**src/rtl/axis_pkt_gen_pkg.sv**
```systemverilog
// Shared types and constants for the AXI-Stream packet generator.
// Holds the FSM state enum, stall-mode encoding and LFSR constants.
package axis_pkt_gen_pkg;

  typedef enum logic [1:0] {
    IDLE  = 2'd0,
    SEND  = 2'd1,
    STALL = 2'd2
  } state_t;

  // Mode 3 is reserved and behaves like STALL_NONE.
  typedef enum logic [1:0] {
    STALL_NONE   = 2'd0,
    STALL_FIXED  = 2'd1,
    STALL_RANDOM = 2'd2
  } stall_mode_t;

  localparam logic [15:0] LFSR_POLY = 16'hB400;
  localparam logic [15:0] LFSR_SEED = 16'hACE1;

  // One step of the right-shifting Galois LFSR, x^16+x^14+x^13+x^11+1.
  function automatic logic [15:0] lfsr_step(input logic [15:0] cur);
    return cur[0] ? ((cur >> 1) ^ LFSR_POLY) : (cur >> 1);
  endfunction

endpackage

```
**src/rtl/axis_lfsr16.sv**
```systemverilog
// Free-running 16-bit Galois LFSR used to draw pseudo-random stall lengths.
// Advances on every clock; restarts from LFSR_SEED on reset.
module axis_lfsr16
  import axis_pkt_gen_pkg::*;
(
  input  logic        clk,
  input  logic        rst_n,
  output logic [15:0] out
);

  // NOTE: sequential state is always assigned with <= so every flop samples
  // pre-edge values and simulation order cannot change the result.
  always_ff @(posedge clk or negedge rst_n) begin
    if (!rst_n) out <= LFSR_SEED;
    else        out <= lfsr_step(out);
  end

endmodule

```
**src/rtl/axis_pkt_gen.sv**
```systemverilog
// AXI-Stream packet generator: one command in, one packet of incrementing bytes out.
// Define AXIS_PKT_GEN_STALL_EN to build the fixed/pseudo-random inter-beat stall logic.
module axis_pkt_gen
  import axis_pkt_gen_pkg::*;
#(
  parameter int TDATA_WIDTH = 32,
  parameter int TDEST_WIDTH = 2,
  parameter int LEN_WIDTH   = 16
) (
  input  logic                     clk,
  input  logic                     rst_n,
  input  logic                     cmd_valid,
  output logic                     cmd_ready,
  input  logic [LEN_WIDTH-1:0]     cmd_len,
  input  logic [TDEST_WIDTH-1:0]   cmd_dest,
  input  logic [7:0]               cmd_seed,
  input  logic [1:0]               cmd_stall_mode,
  input  logic [3:0]               cmd_stall_cycles,
  output logic [TDATA_WIDTH-1:0]   m_axis_tdata,
  output logic [TDATA_WIDTH/8-1:0] m_axis_tkeep,
  output logic                     m_axis_tlast,
  output logic [TDEST_WIDTH-1:0]   m_axis_tdest,
  output logic                     m_axis_tvalid,
  input  logic                     m_axis_tready,
  output logic                     pkt_done,
  output logic [15:0]              pkt_count
);

  localparam int                   BYTES   = TDATA_WIDTH / 8;
  localparam logic [LEN_WIDTH-1:0] BYTES_L = LEN_WIDTH'(BYTES);

  state_t                   state_q, state_d;
  logic [TDATA_WIDTH-1:0]   tdata_q, tdata_d;
  logic [BYTES-1:0]         tkeep_q, tkeep_d;
  logic                     tlast_q, tlast_d;
  logic [TDEST_WIDTH-1:0]   tdest_q, tdest_d;
  logic                     tvalid_q, tvalid_d;
  logic                     cmd_ready_q, cmd_ready_d;
  logic                     pkt_done_q, pkt_done_d;
  logic [15:0]              pkt_count_q, pkt_count_d;
  logic [7:0]               byte_q, byte_d;   // value of the first byte of the next beat
  logic [LEN_WIDTH-1:0]     left_q, left_d;   // bytes not yet loaded into a beat

  logic                     accept, handshake, load_beat;
  logic [7:0]               src_byte;
  logic [LEN_WIDTH-1:0]     src_left;
  logic [TDATA_WIDTH-1:0]   nb_data;
  logic [BYTES-1:0]         nb_keep;
  logic                     nb_last;
  logic [LEN_WIDTH-1:0]     nb_take;

  assign accept    = cmd_ready_q & cmd_valid;
  assign handshake = tvalid_q & m_axis_tready;

`ifdef AXIS_PKT_GEN_STALL_EN
  logic [15:0] lfsr;
  logic [1:0]  mode_q, mode_d;
  logic [3:0]  cyc_q, cyc_d;
  logic [3:0]  stall_cnt_q, stall_cnt_d;
  logic [3:0]  stall_n;
  logic        unused_lfsr_hi;

  axis_lfsr16 u_lfsr (
    .clk   (clk),
    .rst_n (rst_n),
    .out   (lfsr)
  );

  assign unused_lfsr_hi = ^lfsr[15:4];

  always_comb begin
    case (mode_q)
      STALL_FIXED:  stall_n = cyc_q;
      STALL_RANDOM: stall_n = lfsr[3:0] & cyc_q;
      default:      stall_n = 4'd0;
    endcase
  end
`else
  logic unused_stall_cfg;
  assign unused_stall_cfg = ^{cmd_stall_mode, cmd_stall_cycles};
`endif

  // The next beat is built from the command on acceptance, else from the running pointer.
  always_comb begin
    src_byte = accept ? cmd_seed : byte_q;
    src_left = accept ? cmd_len  : left_q;
    nb_data  = '0;
    nb_keep  = '0;
    for (int i = 0; i < BYTES; i++) begin
      if (LEN_WIDTH'(i) < src_left) begin
        nb_keep[i]        = 1'b1;
        nb_data[8*i +: 8] = src_byte + 8'(i);
      end
    end
    nb_last = (src_left <= BYTES_L);
    nb_take = nb_last ? src_left : BYTES_L;
  end

  // NOTE: every signal driven here gets a default first, so no path leaves
  // it unassigned and no latch is inferred.
  always_comb begin
    state_d     = state_q;
    tdata_d     = tdata_q;
    tkeep_d     = tkeep_q;
    tlast_d     = tlast_q;
    tdest_d     = tdest_q;
    tvalid_d    = tvalid_q;
    pkt_done_d  = 1'b0;
    pkt_count_d = pkt_count_q;
    byte_d      = byte_q;
    left_d      = left_q;
    load_beat   = 1'b0;
`ifdef AXIS_PKT_GEN_STALL_EN
    mode_d      = mode_q;
    cyc_d       = cyc_q;
    stall_cnt_d = stall_cnt_q;
`endif

    case (state_q)
      IDLE: begin
        if (accept) begin
          tdest_d = cmd_dest;
`ifdef AXIS_PKT_GEN_STALL_EN
          mode_d  = cmd_stall_mode;
          cyc_d   = cmd_stall_cycles;
`endif
          // A zero-length command is consumed without producing a packet.
          if (cmd_len != '0) begin
            state_d   = SEND;
            tvalid_d  = 1'b1;
            load_beat = 1'b1;
          end
        end
      end
      SEND: begin
        if (handshake) begin
          if (tlast_q) begin
            state_d     = IDLE;
            tvalid_d    = 1'b0;
            tlast_d     = 1'b0;
            pkt_done_d  = 1'b1;
            pkt_count_d = pkt_count_q + 16'd1;
          end else begin
            load_beat = 1'b1;
`ifdef AXIS_PKT_GEN_STALL_EN
            if (stall_n != 4'd0) begin
              state_d     = STALL;
              tvalid_d    = 1'b0;
              stall_cnt_d = stall_n;
            end
`endif
          end
        end
      end
`ifdef AXIS_PKT_GEN_STALL_EN
      STALL: begin
        stall_cnt_d = stall_cnt_q - 4'd1;
        if (stall_cnt_q == 4'd1) begin
          state_d  = SEND;
          tvalid_d = 1'b1;
        end
      end
`endif
      default: begin
        state_d  = IDLE;
        tvalid_d = 1'b0;
      end
    endcase

    if (load_beat) begin
      tdata_d = nb_data;
      tkeep_d = nb_keep;
      tlast_d = nb_last;
      byte_d  = src_byte + 8'(BYTES);
      left_d  = src_left - nb_take;
    end

    cmd_ready_d = (state_d == IDLE);
  end

  always_ff @(posedge clk or negedge rst_n) begin
    if (!rst_n) begin
      state_q     <= IDLE;
      tdata_q     <= '0;
      tkeep_q     <= '0;
      tlast_q     <= 1'b0;
      tdest_q     <= '0;
      tvalid_q    <= 1'b0;
      cmd_ready_q <= 1'b0;
      pkt_done_q  <= 1'b0;
      pkt_count_q <= '0;
      byte_q      <= '0;
      left_q      <= '0;
`ifdef AXIS_PKT_GEN_STALL_EN
      mode_q      <= '0;
      cyc_q       <= '0;
      stall_cnt_q <= '0;
`endif
    end else begin
      state_q     <= state_d;
      tdata_q     <= tdata_d;
      tkeep_q     <= tkeep_d;
      tlast_q     <= tlast_d;
      tdest_q     <= tdest_d;
      tvalid_q    <= tvalid_d;
      cmd_ready_q <= cmd_ready_d;
      pkt_done_q  <= pkt_done_d;
      pkt_count_q <= pkt_count_d;
      byte_q      <= byte_d;
      left_q      <= left_d;
`ifdef AXIS_PKT_GEN_STALL_EN
      mode_q      <= mode_d;
      cyc_q       <= cyc_d;
      stall_cnt_q <= stall_cnt_d;
`endif
    end
  end

  assign cmd_ready     = cmd_ready_q;
  assign m_axis_tdata  = tdata_q;
  assign m_axis_tkeep  = tkeep_q;
  assign m_axis_tlast  = tlast_q;
  assign m_axis_tdest  = tdest_q;
  assign m_axis_tvalid = tvalid_q;
  assign pkt_done      = pkt_done_q;
  assign pkt_count     = pkt_count_q;

endmodule

```
**config.mk**
```make
export PLATFORM = ihp-sg13g2
export DESIGN_NAME = axis_pkt_gen
export DESIGN_NICKNAME = d
export VERILOG_FILES = /design/src/rtl/axis_pkt_gen_pkg.sv /design/src/rtl/axis_lfsr16.sv /design/src/rtl/axis_pkt_gen.sv
export SDC_FILE = /design/constraint.sdc
export NUM_CORES = 1
export LEC_CHECK = 0
export BUFFER_PORTS_ARGS = -buffer_cell sg13g2_buf_2
export CAP_MARGIN = 20
export CORE_UTILIZATION = 52
export CTS_BUF_LIST = sg13g2_buf_2 sg13g2_buf_4 sg13g2_buf_8
export DETAILED_ROUTE_END_ITERATION = 10
export PLACE_DENSITY = 0.86
export RECOVER_POWER = 100
export SYNTH_ARGS = -nofsm -noshare
export SYNTH_HDL_FRONTEND = slang
export SYNTH_SLANG_ARGS = --single-unit
```
**constraint.sdc**
```tcl
create_clock -name clk -period 1.4 [get_ports clk]
set_clock_uncertainty 0.05 [all_clocks]
set_input_delay 0.14 -clock clk [delete_from_list [all_inputs] [get_ports clk]]
set_output_delay 0.14 -clock clk [all_outputs]
set_load 0.03 [all_outputs]
```
Word-level counts from Yosys, hierarchy flattened
Index checks and enable logic that the tools add are counted.
{ "word_totals": {"out_inout_bits": 58, "inputBits": 36, "ff_bits": 84, "elab_cells": 70} }
{ "classes": {"n_eq_ne": 5, "magnitude_cmp": 5, "n_mux": 32, "n_bitwise": 2, "n_reduce_logical": 9, "n_addsub": 6} }
{ "ops": {"columns": ["cell", "n"], "rows": [
  ["$mux W8", 5],
  ["$lt A1 B16 Y1 const A", 2],
  ["$lt A2 B16 Y1 const A", 2],
  ["$mux W16", 2],
  ["$mux W1", 18],
  ["$add A16 B1 Y16 const B", 1],
  ["$add A8 B2 Y8 const B", 2],
  ["$le A16 B3 Y1 const B", 1],
  ["$reduce_bool A16 Y1", 1],
  ["$sub A16 B16 Y16", 1],
  ["$add A8 B1 Y8 const B", 1],
  ["$add A8 B3 Y8 const B", 1],
  ["$mux W2", 4],
  ["$ne A2 B2 Y1 const B", 4],
  ["$logic_not A2 Y1", 2],
  ["$pmux W1 S2", 2],
  ["$pmux W2 S2", 1],
  ["$reduce_and A2 Y1", 2],
  ["$reduce_and A4 Y1", 1],
  ["$reduce_bool A2 Y1", 2],
  ["$reduce_and A3 Y1", 1],
  ["$and A1 B1 Y1", 2],
  ["$eq A2 B1 Y1 const B", 1]
]} }

Depth between registers and ports, before layout
Gate-level depths: netlist of the first run.
{ "depth": {"depth_word": 6, "depth_mapped": 11, "ltp_nobuf": 6} }

Least setup slack after synthesis of the first run
OpenSTA, ideal clock, no wires.
{ "synth_timing": {"kind": "register to register", "start": "register cmd_ready_q, in the netlist cmd_ready", "end": "register tdata_q[10], in the netlist m_axis_tdata[10]", "period_less_slack_ns": 1.634, "arrival_time_ns": 1.461, "n_path_buf": 5, "setup_slack_ns": -0.234, "path_stages_with_launch": 12, "setup_time_ns": 0.122, "required_time_ns": 1.228, "cell_sequence": "dfrbpq_1 > buf_8 > nand2_2 > mux2_1 > buf_8 > and4_1 > buf_8 > nand3_1 > buf_4 > o21ai_1 > buf_4 > o21ai_1"} }
{ "synth_via": {"elab_chain_cells": 4, "elab_cells_between_ends": 8, "classes_between": "add/sub (1); order compare (1); mux (5); bitwise (1)"} }
{ "synth_rtl": {"columns": ["element", "line_no", "text"], "rows": [
  ["start, declared", "axis_pkt_gen.sv:38", "logic cmd_ready_q, cmd_ready_d;"],
  ["start signal, assigned", "axis_pkt_gen.sv:206", "cmd_ready_q <= cmd_ready_d;"],
  ["$and A1 B1 Y1 *", "axis_pkt_gen.sv:52", "assign accept = cmd_ready_q & cmd_valid;"],
  ["$mux W16 / $mux W8 (equally long branches)", "axis_pkt_gen.sv:86, axis_pkt_gen.sv:85", null],
  ["$lt A1 B16 Y1 / $add A8 B1 Y8 (equally long branches)", "axis_pkt_gen.sv:90, axis_pkt_gen.sv:92", null],
  ["$mux W8", "axis_pkt_gen.sv:90", "if (LEN_WIDTH'(i) < src_left) begin"],
  ["end signal, assigned", "axis_pkt_gen.sv:201", "tdata_q <= tdata_d;"],
  ["end, declared", "axis_pkt_gen.sv:33", "logic [TDATA_WIDTH-1:0] tdata_q, tdata_d;"]
]} }
Mark *: on every way between the ends. The rest lies on a longest branch, timed or not.
A chain may end at the register's enable or synchronous reset.

Final worst setup path of the first run
{ "layout_timing": {"start": "register cmd_ready_q, in the netlist cmd_ready", "end": "register tdata_q[30], in the netlist m_axis_tdata[30]"} }
{ "layout_via": {"elab_chain_cells": 4, "elab_cells_between_ends": 8, "classes_between": "add/sub (1); order compare (1); mux (5); bitwise (1)"} }
{ "layout_rtl": {"columns": ["element", "line_no"], "rows": [
  ["$and A1 B1 Y1 *", "axis_pkt_gen.sv:52"],
  ["$mux W16 / $mux W8 (equally long branches)", "axis_pkt_gen.sv:86, axis_pkt_gen.sv:85"],
  ["$lt A2 B16 Y1 / $add A8 B2 Y8 (equally long branches)", "axis_pkt_gen.sv:90, axis_pkt_gen.sv:92"],
  ["$mux W8", "axis_pkt_gen.sv:90"]
]} }
Marks and branches as above.

==> results of run 1 <==
-- critical path, cell delays in order, from the launching register on --
cell             delay, ns
sg13g2_dfrbpq_2       0.19
sg13g2_nand2_2        0.06
sg13g2_buf_2          0.10
sg13g2_buf_8          0.09
sg13g2_buf_8          0.09
sg13g2_mux2_1         0.17
sg13g2_o21ai_1        0.12
sg13g2_buf_1          0.10
sg13g2_buf_1          0.07
sg13g2_o21ai_1        0.14
sg13g2_nand2b_1       0.10
sg13g2_o21ai_1        0.09
-- final cells by class --
cell class | count | area [um2] | share of cell area (%)
clock buffer | 19 | 410.1 | 3.818
clock inverter | 13 | 70.76 | 0.6589
timing repair buffer | 246 | 2246 | 20.92
inverter | 23 | 127.0 | 1.183
sequential | 83 | 4068 | 37.88
multi-input combinational | 364 | 3818 | 35.55
-- sequential cells by signal, indices dropped and copies added (netlist names) --
signal,count
m_axis_tdata,32
left_q,16
pkt_count,16
byte_q,8
m_axis_tkeep,4
m_axis_tdest,2
cmd_ready,1
m_axis_tlast,1
m_axis_tvalid,1
pkt_done,1
state_q,1
-- metrics by stage --
step                      worst slack, ns  power, mW  setup TNS, ns
final                            -0.09055      9.350         -1.057
after detailed placement          -0.2421      7.535         -11.24
after global routing              -0.1746      9.784         -4.208
after floorplan                   -0.1163      6.435         -2.890
after CTS                       0.0005845      9.214              0
after global placement            -0.1282      7.378         -5.372
-- final timing paths --
kind                                       from               end  slack, ns  cells past startpoint
worst max register to register        cmd_ready  m_axis_tdata[30]      -0.09                     11
min in group asynchronous                 rst_n   m_axis_tkeep[1]       0.43                      2
max in group asynchronous                 rst_n        left_q[13]       0.32                      4
worst min register to register  m_axis_tdata[6]   m_axis_tdata[6]       0.23                      2
worst min-delay path                 cmd_len[0]         left_q[0]       0.05                      4
worst max-delay path                  cmd_ready  m_axis_tdata[30]      -0.09                     11
-- cells in the final DEF (no fill, tap or decap), drive strengths merged, types with 6 or more instances in the layout --
cell	synthesis	routed
nor3	7	7
or2	6	6
nor2	34	34
and2	14	14
nor4	7	7
nand2	64	64
dfrbpq	83	83
nand3	30	30
nand2b	7	7
inv	23	36
a21oi	32	32
mux2	21	21
buf	35	261
o21ai	60	60
nand4	17	17
a21o	10	10
and3	6	6
xnor2	28	28
-- cells by family (layout without fill, tap and decap cells) --
| group | after synthesis | after routing |
|---|---|---|
| AOI/OAI and AO/OA | 109 | 109 |
| xor gates and xnor gates | 32 | 32 |
| buffers and inverters | 58 | 301 |
| DFF | 83 | 83 |
| muxes | 21 | 21 |
| and+or+nand+nor | 202 | 202 |
-- power breakdown --
group	switching, mW	total (mW)	internal [mW]
Sequential	0.313	4.54	4.23
Clock	0.645	1.56	0.916
Combinational	1.97	3.25	1.27
Total	2.93	9.35	6.42
-- layer usage --
metal	vias up	global-route usage, %	routed length (um)
Metal1	2277	-	-
Metal2	2203	27.76	10560
Metal3	331	14.36	8123
Metal4	17	1.031	2179
Metal5	-	0	75
-- timing repair --
item                       4_1_cts  5_1_grt
gates resized for setup         20       49
setup endpoints to repair       46       60
hold buffers                     4        0
hold endpoints to repair         6        0
setup buffers                   14       13
pin swaps                       11       37
==> impl_metrics.prom, run 1 <==
# TYPE chip_impl_metric gauge
chip_impl_metric{name="die_width",unit="um"} 161.2
chip_impl_metric{name="final_layout_size_suffix_gt1_share",unit="%"} 18.32
chip_impl_info{name="grt_setup_unrepaired",value="yes"} 1
chip_impl_metric{name="yosys.area.top_type_share",unit="%"} 49.14
chip_impl_metric{name="synth.avg_cell_area",unit="um2"} 16.39
chip_impl_metric{name="post_synth_xor_area_fraction",unit="%"} 5.613
chip_impl_metric{name="tapCellCount",unit=""} 0
chip_impl_metric{name="detail-route-antenna-nets",unit=""} 0
chip_impl_info{name="most_numerous_cell_in_the_yosys_netlist",value="sg13g2_dfrbpq_1"} 1
chip_impl_info{name="clock_tree_from_tritoncts",value="built"} 1
chip_impl_metric{name="irDropWorstVdd",unit="mV"} 38.81
chip_impl_metric{name="total_via_count_in_the_routed_design",unit=""} 4828
chip_impl_metric{name="die-area",unit="mm2"} 0.02597
chip_impl_metric{name="pin_count_of_the_biggest_net_entering_global_routing",unit=""} 17
chip_impl_info{name="synth_comb_area_leader",value="simple AND/OR/NAND/NOR gates"} 1
chip_impl_metric{name="cts.reportedPaths.clkPinSlew",unit="ns"} 0.04
chip_impl_metric{name="insertion_delay",unit="ns"} 0.33
chip_impl_metric{name="non_filler_instance_count_after_layout",unit=""} 748
chip_impl_metric{name="cellLeakagePower",unit="nW"} 393.1
chip_impl_metric{name="floorplan.core_area",unit="mm2"} 0.01569
chip_impl_info{name="violations",value="max-fanout violations, negative setup slack"} 1
chip_impl_metric{name="row_count",unit=""} 33
chip_impl_metric{name="syn-instance-count",unit=""} 505
chip_impl_metric{name="critPathMaxFanout",unit=""} 8
chip_impl_metric{name="cts_made_buffers",unit=""} 17
chip_impl_metric{name="viasPerCell",unit=""} 6.455
chip_impl_metric{name="nNetsFinal",unit=""} 771
chip_impl_metric{name="timing.slew.headroom",unit="%"} 89.41
chip_impl_info{name="yosysTopAreaCell",value="sg13g2_dfrbpq_1"} 1
chip_impl_metric{name="final_design_area_no_fill",unit="mm2"} 0.01074
chip_impl_metric{name="max_cap_violations",unit=""} 0
chip_impl_info{name="crit_path_start_kind",value="register"} 1
chip_impl_metric{name="synth_compound_gate_area_share",unit="%"} 12.63
chip_impl_metric{name="detailedRoute.firstPassIterationCount",unit=""} 5
chip_impl_metric{name="cts.sink_count",unit=""} 83
chip_impl_metric{name="setup_viol_count_final",unit=""} 28
chip_impl_metric{name="final_hpwl_from_detailed_placement",unit="um"} 15060
chip_impl_metric{name="floorplan.io_pins",unit=""} 94
chip_impl_info{name="run_status",value="finished, violations left"} 1
chip_impl_metric{name="max_slew.worst_pin.slew",unit="ns"} 0.2656
chip_impl_metric{name="dp.cells",unit=""} 688
chip_impl_info{name="clock-root-buffer",value="sg13g2_buf_4"} 1
chip_impl_metric{name="yosysWarnings",unit=""} 1
chip_impl_metric{name="grt_first_pass_wirelength",unit="um"} 30930
chip_impl_metric{name="max_freq",unit="GHz"} 0.6709
chip_impl_metric{name="worst_ep_required_time",unit="ns"} 1.56
chip_impl_metric{name="n_fill_cell",unit=""} 712
chip_impl_info{name="setup.worst_path.class",value="register to register"} 1
chip_impl_metric{name="timing_max_transition_violations_final",unit=""} 0
chip_impl_metric{name="area_delta_synth_final",unit="%"} 29.77
chip_impl_metric{name="post_synthesis_register_bit_count",unit=""} 83
chip_impl_metric{name="final_min_period_over_clock_period",unit="%"} 106.5
chip_impl_metric{name="diodes",unit=""} 0
chip_impl_metric{name="port-buffer-count",unit=""} 87
chip_impl_metric{name="grt.total_usage",unit="%"} 10.35
chip_impl_metric{name="syn-cell-area",unit="mm2"} 0.008275
chip_impl_metric{name="synth_simple_gate_area_share",unit="%"} 21.55
chip_impl_info{name="synth-main-ff-cell",value="sg13g2_dfrbpq_1"} 1
chip_impl_metric{name="wirelength",unit="um"} 20940
chip_impl_metric{name="grt_antenna_before_repair",unit=""} 0
chip_impl_metric{name="yosys.cell_types.count",unit=""} 32
chip_impl_info{name="synth_commonest_cells",value="sg13g2_dfrbpq_1 (83), sg13g2_nand2_1 (62), sg13g2_o21ai_1 (60)"} 1
chip_impl_info{name="synthTopCellsByArea",value="sg13g2_dfrbpq_1 (49%), sg13g2_o21ai_1 (6.6%), sg13g2_nand2_1 (5.4%)"} 1
chip_impl_metric{name="yosys-mux-area-fraction",unit="%"} 4.604
chip_impl_metric{name="synth-seq-area-share",unit="%"} 49.14
chip_impl_metric{name="arrival",unit="ns"} 1.65
chip_impl_metric{name="utilization",unit="%"} 68.46
chip_impl_metric{name="drv_fanout",unit=""} 1
chip_impl_metric{name="syn_nets",unit=""} 541
chip_impl_metric{name="power_density",unit="mW/mm2"} 870.6
chip_impl_metric{name="hold_viol_final",unit=""} 0
chip_impl_metric{name="gr-total-overflow",unit=""} 0
chip_impl_metric{name="fp.dieH",unit="um"} 161.2
chip_impl_metric{name="final_weighted_congestion_of_routability_driven_global_placement",unit=""} 0.4805
chip_impl_info{name="critPathCaptureType",value="register"} 1
chip_impl_metric{name="final_period_minus_worst_setup_slack",unit="ns"} 1.491
chip_impl_metric{name="dr.first_iter.drc_count",unit=""} 436
chip_impl_metric{name="clock_tree.htree_level_count",unit=""} 4
chip_impl_metric{name="finalHoldWorstSlack",unit="ns"} 0.04734
chip_impl_metric{name="floorplan.initialDensity",unit="%"} 52.75
chip_impl_metric{name="first_global_vias",unit=""} 4602
chip_impl_metric{name="route.detailed.drc",unit=""} 0
chip_impl_metric{name="drt-wirelength-per-cell",unit="um"} 27.99
chip_impl_metric{name="setup_slack",unit="ns"} -0.09055
chip_impl_info{name="holdCritPathClass",value="input port to register"} 1
chip_impl_metric{name="postPlaceCellArea",unit="mm2"} 0.009825
chip_impl_metric{name="clock_tree.buffer_depth",unit=""} 2
Power figures use the tool's default switching activity.
==> run 2, diff against run 1 <==
--- a/config.mk
+++ b/config.mk
@@ -5,10 +5,11 @@
 export SDC_FILE = /design/constraint.sdc
 export NUM_CORES = 1
 export LEC_CHECK = 0
-export BUFFER_PORTS_ARGS = -buffer_cell sg13g2_buf_2
+export BUFFER_PORTS_ARGS = -buffer_cell sg13g2_buf_1
 export CAP_MARGIN = 20
 export CORE_UTILIZATION = 52
 export CTS_BUF_LIST = sg13g2_buf_2 sg13g2_buf_4 sg13g2_buf_8
+export CTS_CLUSTER_DIAMETER = 100
 export DETAILED_ROUTE_END_ITERATION = 10
 export PLACE_DENSITY = 0.86
 export RECOVER_POWER = 100
==> run 2 against run 1 <==
Against the previous run:
- the flow still finishes with violations (max-fanout violations, negative setup slack)
- count of clock-buffer cells in the layout fell by 2
- non-clock buffer count rose by 3
- utilization fell by 0.52 points
- largest power group unchanged
- highest routed layer unchanged
==> impl_metrics.prom, run 2 (synthesized netlist as in run 1, its figures left out) <==
# TYPE chip_impl_metric gauge
chip_impl_metric{name="detailedRoute.firstPassIterationCount",unit=""} 5
chip_impl_metric{name="port-buffer-count",unit=""} 87
chip_impl_metric{name="switchingPower",unit="mW"} 2.831
chip_impl_info{name="timing.critical_path.slowest_stage_cell",value="sg13g2_dfrbpq_2"} 1
chip_impl_metric{name="power_density",unit="mW/mm2"} 858.6
chip_impl_metric{name="wirelength",unit="um"} 19980
chip_impl_metric{name="insertion_delay",unit="ns"} 0.34
chip_impl_metric{name="final_min_period_over_clock_period",unit="%"} 108.1
chip_impl_metric{name="max_cap_violations",unit=""} 0
chip_impl_metric{name="timing.setup.tns",unit="ns"} -3.035
chip_impl_metric{name="dr.first_iter.drc_count",unit=""} 432
chip_impl_metric{name="final_period_minus_worst_setup_slack",unit="ns"} 1.513
chip_impl_metric{name="worst_ep_required_time",unit="ns"} 1.56
chip_impl_metric{name="setup_slack",unit="ns"} -0.1130
chip_impl_metric{name="largest_register_ff_count",unit=""} 32
chip_impl_metric{name="timing.critical_path.slowest_cell_delay",unit="ns"} 0.21
chip_impl_metric{name="internal_power",unit="mW"} 6.319
chip_impl_metric{name="final_layout_size_suffix_gt1_share",unit="%"} 13.08
chip_impl_info{name="leading_cell_types_in_the_layout_fill_and_taps_excluded",value="sg13g2_buf_1 (190), sg13g2_dfrbpq_1 (81), sg13g2_nand2_1 (62)"} 1
chip_impl_metric{name="detail-route-antenna-nets",unit=""} 0
chip_impl_metric{name="cts.reportedPaths.clkPinSlew",unit="ns"} 0.04
chip_impl_metric{name="grt.total_usage",unit="%"} 9.794
chip_impl_metric{name="postPlaceCellArea",unit="mm2"} 0.009694
chip_impl_metric{name="fp.dieH",unit="um"} 161.2
chip_impl_metric{name="pin_count_of_the_biggest_net_entering_global_routing",unit=""} 17
chip_impl_info{name="clock-root-buffer",value="sg13g2_buf_4"} 1
chip_impl_metric{name="post-place-ws",unit="ns"} -0.1426
chip_impl_metric{name="critPathMaxFanout",unit=""} 7
chip_impl_metric{name="switching_share",unit="%"} 30.94
chip_impl_metric{name="timing_max_transition_violations_final",unit=""} 0
chip_impl_metric{name="grt_first_pass_wirelength",unit="um"} 29560
chip_impl_metric{name="final_design_area_no_fill",unit="mm2"} 0.01066
chip_impl_metric{name="drt-wirelength-per-cell",unit="um"} 26.67
chip_impl_metric{name="share_of_total_power_in_sequential_cells",unit="%"} 49.5
chip_impl_metric{name="route.detailed.drc",unit=""} 0
chip_impl_metric{name="cts_made_buffers",unit=""} 17
chip_impl_metric{name="clock_tree.buffer_depth",unit=""} 2
chip_impl_metric{name="clock_tree.htree_level_count",unit=""} 4
chip_impl_metric{name="tapCellCount",unit=""} 0
chip_impl_info{name="clock_tree_from_tritoncts",value="built"} 1
chip_impl_metric{name="die-area",unit="mm2"} 0.02597
chip_impl_metric{name="floorplan.initialDensity",unit="%"} 52.75
chip_impl_metric{name="cts.sink_count",unit=""} 83
chip_impl_metric{name="critical_path.n_buffers_inverters",unit=""} 4
chip_impl_info{name="reg2reg_start",value="cmd_ready"} 1
chip_impl_metric{name="relative_contribution_of_combinational_cells_to_total_power",unit="%"} 33.7
chip_impl_metric{name="viasPerCell",unit=""} 6.401
chip_impl_metric{name="final_hpwl_from_detailed_placement",unit="um"} 14660
chip_impl_metric{name="irDropWorstVdd",unit="mV"} 15.18
chip_impl_metric{name="setup_viol_count_final",unit=""} 47
chip_impl_info{name="grt_setup_unrepaired",value="yes"} 1
chip_impl_metric{name="timing.slew.headroom",unit="%"} 86.44
chip_impl_info{name="startpoint",value="cmd_ready"} 1
chip_impl_info{name="setup.worst_path.class",value="register to register"} 1
chip_impl_metric{name="max_freq",unit="GHz"} 0.6609
chip_impl_metric{name="gr-total-overflow",unit=""} 0
chip_impl_info{name="violations",value="max-fanout violations, negative setup slack"} 1
chip_impl_metric{name="floorplan.io_pins",unit=""} 94
chip_impl_metric{name="area_delta_synth_final",unit="%"} 28.79
chip_impl_metric{name="grt_antenna_before_repair",unit=""} 0
chip_impl_info{name="run_status",value="finished, violations left"} 1
chip_impl_info{name="crit_path_start_kind",value="register"} 1
chip_impl_metric{name="cellLeakagePower",unit="nW"} 398.2
chip_impl_metric{name="finalHoldWorstSlack",unit="ns"} 0.03792
chip_impl_info{name="holdCritPathClass",value="input port to async pin"} 1
chip_impl_metric{name="row_count",unit=""} 33
chip_impl_info{name="cells_traversed_along_the_worst_timing_path",value="nand2_2 -> buf_8 -> mux2_1 -> and4_1 -> nand3_1 -> buf_4 -> o21ai_1 -> buf_2 -> buf_8 -> o21ai_1"} 1
chip_impl_metric{name="nNetsFinal",unit=""} 774
chip_impl_metric{name="final_weighted_congestion_of_routability_driven_global_placement",unit=""} 0.5039
chip_impl_info{name="critPathCaptureType",value="register"} 1
chip_impl_info{name="layout.cells.most_common",value="sg13g2_buf_1"} 1
chip_impl_metric{name="arrival",unit="ns"} 1.68
chip_impl_metric{name="drv_fanout",unit=""} 1
chip_impl_metric{name="diodes",unit=""} 0
chip_impl_info{name="crit_family",value="buffers and inverters"} 1
chip_impl_metric{name="total_via_count_in_the_routed_design",unit=""} 4794
chip_impl_metric{name="floorplan.core_area",unit="mm2"} 0.01569
chip_impl_metric{name="pwr-share-clk",unit="%"} 16.8
chip_impl_metric{name="n_fill_cell",unit=""} 708
chip_impl_metric{name="hold_viol_final",unit=""} 0
chip_impl_metric{name="first_global_vias",unit=""} 4428
chip_impl_metric{name="max_slew.worst_pin.slew",unit="ns"} 0.3400
chip_impl_metric{name="dp.cells",unit=""} 689
chip_impl_metric{name="non_filler_instance_count_after_layout",unit=""} 749
chip_impl_metric{name="die_width",unit="um"} 161.2
[run 2: cell types whose count changed in the layout (fill, tap and decap cells not counted), moves of 3 or more]
cell	before	now
sg13g2_buf_1	161	190
sg13g2_nor3_1	1	4
sg13g2_buf_8	30	35
sg13g2_buf_2	61	30
sg13g2_nor3_2	6	3
[run 2: power by group through the flow]
stage / logic [mW] / clock network, mW / registers, mW
final: 3.08 / 1.54 / 4.53
after global routing: 3.34 / 1.66 / 4.59
after CTS: 2.90 / 1.55 / 4.52
after detailed placement: 2.85 / 0 / 4.55
after global placement: 2.74 / 0 / 4.51
after floorplan: 1.50 / 0 / 4.94
[run 2: path summary, 6_finish.rpt]
path                       depth (start not counted)  slack (ns)               end
setup / recovery                                  10       -0.11  m_axis_tdata[15]
hold / removal                                     1        0.04  m_axis_tdata[28]
setup reg to reg                                  10       -0.11  m_axis_tdata[15]
hold reg to reg                                    2        0.24  m_axis_tdata[22]
max in group asynchronous                          3        0.73      pkt_count[2]
min in group clk                                   4        0.04         cmd_ready
[run 2: layout make-up]
cell class                      count  area (um2)  area share [%]
Clock buffer                       17       391.9           3.677
Multi-Input combinational cell    364        3750           35.19
Inverter                           23       125.2           1.175
Sequential cell                    83        4070           38.19
Timing Repair Buffer              249        2250           21.11
Clock inverter                     13       70.76          0.6639
[run 2: metal layers]
| metal | GRT usage, % | up-vias | wire length (um) |
|---|---|---|---|
| Metal5 | 0 | - | 22 |
| Metal4 | 0.5245 | 7 | 1945 |
| Metal3 | 13.66 | 295 | 7790 |
| Metal2 | 26.61 | 2206 | 10220 |
| Metal1 | - | 2286 | - |
[run 2: stage by stage]
stage / power, mW / utilization (%)
after CTS: 8.975 / 65.51
after global placement: 7.257 / 61.80
after floorplan: 6.435 / -
after detailed placement: 7.406 / 61.80
final: 9.150 / 67.94
after global routing: 9.585 / 67.94
[run 2: what timing repair did]
item,CTS,global route
pin swaps,8,37
setup endpoints to repair,46,57
hold buffers,2,1
resized for setup,11,44
setup buffers,6,23
hold endpoints to repair,2,1
